==> config.mk <==
export PLATFORM = ihp-sg13g2
export DESIGN_NAME = btn_scan_scheduler
export DESIGN_NICKNAME = d
export VERILOG_FILES = /design/src/rtl/btn_scan_scheduler.sv
export SDC_FILE = /design/constraint.sdc
export NUM_CORES = 1
export LEC_CHECK = 0
export BUFFER_PORTS_ARGS = -buffer_cell sg13g2_buf_2
export CAP_MARGIN = 30
export CORE_UTILIZATION = 45
export DETAILED_ROUTE_END_ITERATION = 8
export PLACE_DENSITY = 0.72
export REMOVE_ABC_BUFFERS = 1
export SLEW_MARGIN = 15
export SYNTH_ARGS = -nofsm -noshare
export SYNTH_HDL_FRONTEND = slang
export SYNTH_SLANG_ARGS = --single-unit
==> constraint.sdc <==
create_clock -name i_clk -period 1.5 [get_ports i_clk]
set_clock_uncertainty 0.15 [all_clocks]
set_input_delay 0.075 -clock i_clk [delete_from_list [all_inputs] [get_ports i_clk]]
set_output_delay 0.075 -clock i_clk [all_outputs]
set_load 0.01 [all_outputs]
==> src/rtl/btn_scan_scheduler.sv <==
// btn_scan_scheduler: debounces NBTN buttons with one shared 16-bit stability
// timer. A round-robin scanner hands the timer to one changed button at a time.
// Each qualified change toggles o_debounced and is reported on a valid/ready
// event port.
// Optional feature: define BTN_SYNC_EN to add a 2-flop input synchronizer.
// Without it the raw inputs feed the scanner directly, and latency is 2 cycles
// shorter.
module btn_scan_scheduler #(
  parameter int NBTN        = 4,
  parameter int TIME_PERIOD = 75000
) (
  input  logic                    i_clk,
  input  logic                    i_reset_n,
  input  logic [NBTN-1:0]         i_btn,
  output logic [NBTN-1:0]         o_debounced,
  output logic                    o_event_valid,
  input  logic                    i_event_ready,
  output logic [$clog2(NBTN)-1:0] o_event_idx,
  output logic                    o_event_press
);
  localparam int              IDXW       = $clog2(NBTN);
  localparam logic [15:0]     TIMER_LOAD = 16'(TIME_PERIOD - 1);
  localparam logic [IDXW-1:0] LAST_IDX   = IDXW'(NBTN - 1);
  localparam logic [IDXW:0]   NBTN_W     = (IDXW + 1)'(NBTN);

  typedef enum logic [1:0] {SCAN, TIMING, COMMIT} state_t;

  logic [NBTN-1:0] w_s_btn;

`ifdef BTN_SYNC_EN
  logic [NBTN-1:0] r_sync1;
  logic [NBTN-1:0] r_sync2;

  // Two-flop synchronizer for the asynchronous button levels
  always_ff @(posedge i_clk or negedge i_reset_n) begin
    if (!i_reset_n) begin
      r_sync1 <= '0;
      r_sync2 <= '0;
    end else begin
      r_sync1 <= i_btn;
      r_sync2 <= r_sync1;
    end
  end

  assign w_s_btn = r_sync2;
`else
  assign w_s_btn = i_btn;
`endif

  state_t          r_state;
  logic [IDXW-1:0] r_idx;
  logic [IDXW-1:0] r_rr;
  logic [15:0]     r_timer;
  logic [NBTN-1:0] r_debounced;
  logic            r_event_valid;
  logic [IDXW-1:0] r_event_idx;
  logic            r_event_press;

  logic [NBTN-1:0] w_mismatch;
  logic            w_found;
  logic [IDXW-1:0] w_first;
  logic [IDXW:0]   w_sum;
  logic [IDXW-1:0] w_j;

  assign w_mismatch = w_s_btn ^ r_debounced;

  // Wrap an index to the next button. Indices at or beyond NBTN are never produced.
  function automatic logic [IDXW-1:0] f_next(input logic [IDXW-1:0] idx);
    return (idx == LAST_IDX) ? '0 : idx + IDXW'(1);
  endfunction

  // Round-robin pick of the first mismatching button at or after r_rr
  always_comb begin
    w_found = 1'b0;
    w_first = '0;
    w_sum   = '0;
    w_j     = '0;
    for (int k = 0; k < NBTN; k++) begin
      w_sum = {1'b0, r_rr} + (IDXW + 1)'(k);
      if (w_sum >= NBTN_W) begin
        w_sum = w_sum - NBTN_W;
      end
      w_j = w_sum[IDXW-1:0];
      if (!w_found && w_mismatch[w_j]) begin
        w_found = 1'b1;
        w_first = w_j;
      end
    end
  end

  // Scheduler FSM: scan, time one button's stability window, commit the toggle
  always_ff @(posedge i_clk or negedge i_reset_n) begin
    if (!i_reset_n) begin
      r_state       <= SCAN;
      r_idx         <= '0;
      r_rr          <= '0;
      r_timer       <= '0;
      r_debounced   <= '0;
      r_event_valid <= 1'b0;
      r_event_idx   <= '0;
      r_event_press <= 1'b0;
    end else begin
      // A consumed event drops unless a commit below reloads it this cycle
      if (r_event_valid && i_event_ready) begin
        r_event_valid <= 1'b0;
      end
      case (r_state)
        SCAN: begin
          if (w_found) begin
            r_idx   <= w_first;
            r_timer <= TIMER_LOAD;
            r_state <= TIMING;
          end
        end
        TIMING: begin
          if (w_s_btn[r_idx] == r_debounced[r_idx]) begin
            // Bounced back before the window closed: give the next button a turn
            r_state <= SCAN;
            r_rr    <= f_next(r_idx);
          end else if (r_timer == 16'd0) begin
            r_state <= COMMIT;
          end else begin
            r_timer <= r_timer - 16'd1;
          end
        end
        COMMIT: begin
          // The window already qualified the level; only the event slot matters here
          if (!r_event_valid || i_event_ready) begin
            r_debounced[r_idx] <= ~r_debounced[r_idx];
            r_event_idx        <= r_idx;
            r_event_press      <= ~r_debounced[r_idx];
            r_event_valid      <= 1'b1;
            r_rr               <= f_next(r_idx);
            r_state            <= SCAN;
          end
        end
        default: begin
          r_state <= SCAN;
        end
      endcase
    end
  end

  assign o_debounced   = r_debounced;
  assign o_event_valid = r_event_valid;
  assign o_event_idx   = r_event_idx;
  assign o_event_press = r_event_press;

endmodule

=== Word-level counts from Yosys, hierarchy flattened ===
Index checks and enable logic that the tools add are counted.

* Eq/ne operators: 10
* Add/sub/neg operators: 9
* Muxes and demuxes: 43
* Div/mod/pow operators: 0
* Shift-type cells: 0
* Bitwise gates (word level): 2
* $mul: 0
* Order comparisons: 10
* Reduce and logical (&&, ||, !) cells: 19

{| class="wikitable"
|+ Operators with widths
! operator !! count
|-
| $mux W16 || 3
|-
| $pmux W16 S2 || 1
|-
| $mux W2 || 15
|-
| $logic_not A16 Y1 || 1
|-
| $sub A16 B1 Y16 const B || 1
|-
| $lt A2 B3 Y1 const B || 5
|-
| $mux W1 || 14
|-
| $bmux W1 S2 || 6
|-
| $ne A2 B2 Y1 const B || 5
|-
| $ge A3 B3 Y1 const B || 3
|-
| $sub A2 B1 Y2 const B || 4
|-
| $add A2 B2 Y3 const B || 2
|-
| $pmux W2 S3 || 1
|-
| $reduce_and A3 Y1 || 2
|-
| $logic_and A1 B1 Y1 || 5
|-
| $bwmux W4 || 1
|-
| $eq A2 B2 Y1 const B || 2
|-
| $logic_not A1 Y1 || 4
|-
| $pmux W2 S2 || 1
|-
| $reduce_and A2 Y1 || 2
|-
| $reduce_and A4 Y1 || 1
|-
| $reduce_bool A2 Y1 || 2
|-
| $xor A4 B4 Y4 || 1
|-
| $add A2 B1 Y3 const B || 1
|-
| other kinds (10) || 10
|}

* Logic and storage cells: 101
* Memories: 0
* Memory bits (read-only): 0
* Memory bits (writable): 0
* Register bits: 30
* Bits in latches: 0

=== Depth between registers and ports, before layout ===
* Word-level depth: 16
* Gate-level depth with buffers: 8
* Gate-level depth less buffers: 6

=== Worst setup path after synthesis ===
Ideal clock, no wire load.

* Path kind: reg2reg
* Start: register r_debounced[0] (netlist: o_debounced[0])
* End: register r_timer[10]
* Required time: 1.211 ns
* Path slack: 0.056 ns
* Period minus slack after synthesis: 1.444 ns
* Arrival: 1.155 ns
* Stages on the path, launching flop included: 7
* Path buffers: 1
* Cell sequence: dfrbpq_1 xor2_1 mux4_1 and2_1 buf_8 a22oi_1 a221oi_1

* Longest elaborated chain between the ends: 15
* Elaborated cells on any way between the ends: 25

{| class="wikitable"
|+ Ends and longest elaborated chain
! item !! line !! text
|-
| from (decl) || 54 || <nowiki>logic [NBTN-1:0] r_debounced;</nowiki>
|-
| from (signal, indexed assignment) || 129 || <nowiki>r_debounced[r_idx] <= ~r_debounced[r_idx];</nowiki>
|-
| $xor A4 B4 Y4 || 65 || <nowiki>assign w_mismatch = w_s_btn ^ r_debounced;</nowiki>
|-
| $bmux W1 S2 || 84 || <nowiki>if (!w_found && w_mismatch[w_j]) begin</nowiki>
|-
| $mux W1 (implied by the code) || 84 ||
|-
| $mux W1 || 84 ||
|-
| $logic_not A1 Y1 || 84 ||
|-
| $logic_and A1 B1 Y1 || 84 ||
|-
| $mux W1 || 84 ||
|-
| $logic_not A1 Y1 || 84 ||
|-
| $logic_and A1 B1 Y1 || 84 ||
|-
| $mux W1 || 84 ||
|-
| $logic_not A1 Y1 || 84 ||
|-
| $logic_and A1 B1 Y1 || 84 ||
|-
| $mux W1 || 84 ||
|-
| $ne A2 B2 Y1 (no line) || - ||
|-
| $reduce_and A4 Y1 (no line) (*) || - ||
|-
| to (signal assigned) || 123 || <nowiki>r_timer <= r_timer - 16'd1;</nowiki>
|-
| to (decl) || 53 || <nowiki>logic [15:0] r_timer;</nowiki>
|}

Mark *: on every way between the ends. The rest lies on a longest branch, timed or not. The select of a mux whose other input is x is not followed.
A chain may end at the register's enable or synchronous reset.

=== Worst setup path after layout ===
* Start: register r_debounced[3] (netlist: o_debounced[3])
* End: register r_timer[1]

Same word-level chain as after synthesis.

==> flow_metrics.py <==
metrics = {
    "floorplan": {
        "ios": 15,
        "die_h_um": 117,
        "initial_core_util_pct": 46.6,
        "die_area_mm2": 0.0137,
        "row_count": 21,
        "coreArea_mm2": 0.00648,
        "tap_cells": 0,
        "die_x_um": 117,
    },
    "power_and_ir_drop": {
        "power_leakage_nw": 206,
        "fin_total_pwr_mw": 2.32,
        "internal-power_mw": 1.70,
        "power.density_mw_per_mm2": 671,
        "sequentialPowerShare_pct": 54.8,
        "vdd_drop_max_mv": 7.39,
        "swShare_pct": 26.7,
        "p_switching_mw": 0.619,
        "comb_power_share_pct": 27.3,
        "p_clk_share_pct": 18.0,
    },
    "cells_and_area": {
        "design_area_mm2": 0.00345,
        "layout_commonest_cell": "dfrbpq_1",
        "final_cell_mix": "dfrbpq_1 (25), buf_1 (24), inv_1 (18), buf_2 (18), nand2_1 (14)",
        "drive_gt1_share_pct": 15.1,
        "area_growth_syn_to_layout_pct": 14.4,
        "n_antenna_cell": 0,
        "fin_nets": 239,
    },
    "cts": {
        "cts-root-buf": "buf_4",
        "clockBufferDepth": 2,
        "cts-htree-levels": 3,
        "clkTransAtPathRegs_ns": 0.04,
        "cts_inserted_buffers": 9,
        "tritoncts": "built",
        "clock_sink_count": 30,
        "clock_latency_ns": 0.23,
    },
    "placement": {
        "place_hpwl_mm": 3.83,
        "io_buffers": 14,
        "dpl-instance-area_mm2": 0.00322,
        "place.gp.congestion": 0.534,
    },
    "grt": {
        "grt_pass1_wl_mm": 8.80,
        "grtUsageTotal_pct": 5.75,
        "grt_pass1_vias": 1517,
        "grt_max_degree": 9,
        "grt_remaining_overflow": 0,
        "grt_antenna_before_repair": 0,
    },
    "detailed_routing": {
        "top_layer": "Metal5",
        "drc": 0,
        "ant_nets": 0,
        "drt-total-wl_mm": 5.28,
        "first_pass_iters": 4,
        "wl_metal3_mm": 2.39,
        "wl_per_cell_um": 22.7,
        "vias_per_cell": 6.49,
        "drtIter0Drc": 97,
        "wirelength_metal2_mm": 2.70,
        "num_vias": 1505,
        "wl_metal4_um": 165,
    },
    "timing": {
        "setup_tns_ns": 0,
        "max_slew_margin_pct": 88.7,
        "setup_viol": 0,
        "finalHoldViolCount": 0,
        "period_share_pct": 94.8,
        "drv_fanout": 0,
        "period_minus_slack_ns": 1.42,
        "max_freq_ghz": 0.703,
        "drv_slew": 0,
        "tightest_slew_ns": 0.284,
    },
    "critical_path": {
        "worst_ep_required_time_ns": 1.42,
        "cp-end-kind": "flop",
        "worstRegToRegCells": 7,
        "path_class": "flop to flop",
        "cp_max_fo": 5,
        "worst_setup_path_start_kind": "flop",
        "cp.arrival_ns": 1.34,
    },
    "worst_hold_path": {
        "whs_path_depth": 6,
        "hold_path_class": "primary input to flop",
    },
    "run": {
        "drv_cap": 0,
    },
    "yosys": {
        "syn_area_per_cell_um2": 16.4,
        "syn_area_mm2": 0.00302,
        "synthDistinctLibCells": 30,
        "yosys_warnings": 1,
        "synth_seq_cells": 30,
        "syn_inst": 184,
        "ys_seq_area_share_pct": 48.7,
    },
    "run_status": {
        "status": "completed",
    },
}
## through the flow
step	cells	hold slack [ns]	worst slack, ns	utilization, %
CTS	226	0.106	0.0108	52.4
detailed placement	213	0.126	0.0483	49.7
global placement	213	0.124	0.0981	49.7
finish	232	0.123	0.0779	53.3
global route	232	0.151	-0.0105	53.3
floorplan	177	0.0220	0.0366	-
## cell type report
class | count | area [um^2]
sequential | 30 | 1480
inverter | 17 | 94.3
clock inverter | 2 | 10.9
fill | 363 | 3020
timing repair buffer | 44 | 370
clock buffer | 9 | 131
multi-input combinational | 130 | 1370
## power groups by stage
stage	logic (mW)	clock network (mW)	registers, mW
after CTS	0.601	0.421	1.27
after floorplan	0.377	0	1.28
after detailed placement	0.593	0	1.28
final	0.632	0.416	1.27
after global routing	0.711	0.455	1.28
after global placement	0.584	0	1.27
## synth_stat cells
master | number | area (um^2)
a21o_1 | 3 | 38.1
nand2_1 | 14 | 102
nand3b_1 | 1 | 12.7
nor3_2 | 1 | 16.3
a221oi_1 | 7 | 102
nor2b_1 | 3 | 27.2
nand2b_1 | 7 | 63.5
buf_8 | 2 | 47.2
dfrbpq_1 | 30 | 1470
and3_1 | 4 | 50.8
or3_1 | 1 | 12.7
mux2_1 | 1 | 18.1
xnor2_1 | 3 | 43.5
and2_1 | 7 | 63.5
a21oi_1 | 10 | 90.7
xor2_1 | 6 | 87.1
buf_2 | 2 | 18.1
or2_1 | 2 | 18.1
nand4_1 | 2 | 21.8
a22oi_1 | 6 | 65.1
mux4_1 | 2 | 76.2
nor3_1 | 11 | 99.8
nand3_1 | 10 | 90.7
nor4_1 | 3 | 32.7
inv_1 | 17 | 92.5
buf_1 | 3 | 21.8
o21ai_1 | 11 | 99.8
or4_1 | 2 | 29.0
nor4_2 | 1 | 21.8
nor2_1 | 12 | 87.1
## per-layer routing
metal / GRT usage, % / vias to the layer above
Metal1: - / 770
Metal2: 14.5 / 684
Metal3: 9.09 / 48
Metal4: 0.104 / 3
Metal5: 0 / -
## repair_timing
item | CTS | global route
hold buffers | 2 | 0
setup buffers | 0 | 6
endpoints found under the hold margin | 5 | 0
setup endpoints to repair | 0 | 17
resized for setup | 0 | 8
## cell families after synthesis
logic type,count (synthesis),share of synthesized area [%]
buf+inv,24,5.95
mux,3,3.13
flops,30,48.7
xor+xnor,9,4.33
compound gates,37,13.1
simple gates,81,24.8
## registers in the layout (all words and copies together), names as in the netlist
signal and flops:
o_debounced 4, o_event_idx 2, o_event_press 1, o_event_valid 1, r_idx 2, r_rr 2, r_state 2, r_timer 16
## critical path, cell delays in order, from the launching register on
cell	delay [ns]
dfrbpq_2	0.22
xor2_1	0.15
mux4_1	0.24
and2_1	0.12
a22oi_1	0.05
buf_2	0.11
buf_2	0.09
a221oi_1	0.15
## final timing paths
check,from,endpoint,slack [ns]
hold reg to reg,r_timer[15],r_timer[15],0.13
max in group asynchronous,i_reset_n,r_timer[3],0.59
hold / removal,i_btn[1],r_idx[0],0.12
setup / recovery,o_debounced[3],r_timer[1],0.08
min in group asynchronous,i_reset_n,r_rr[0],0.30
setup reg to reg,o_debounced[3],r_timer[1],0.08
No activity file was read; power rests on OpenSTA's default activity.
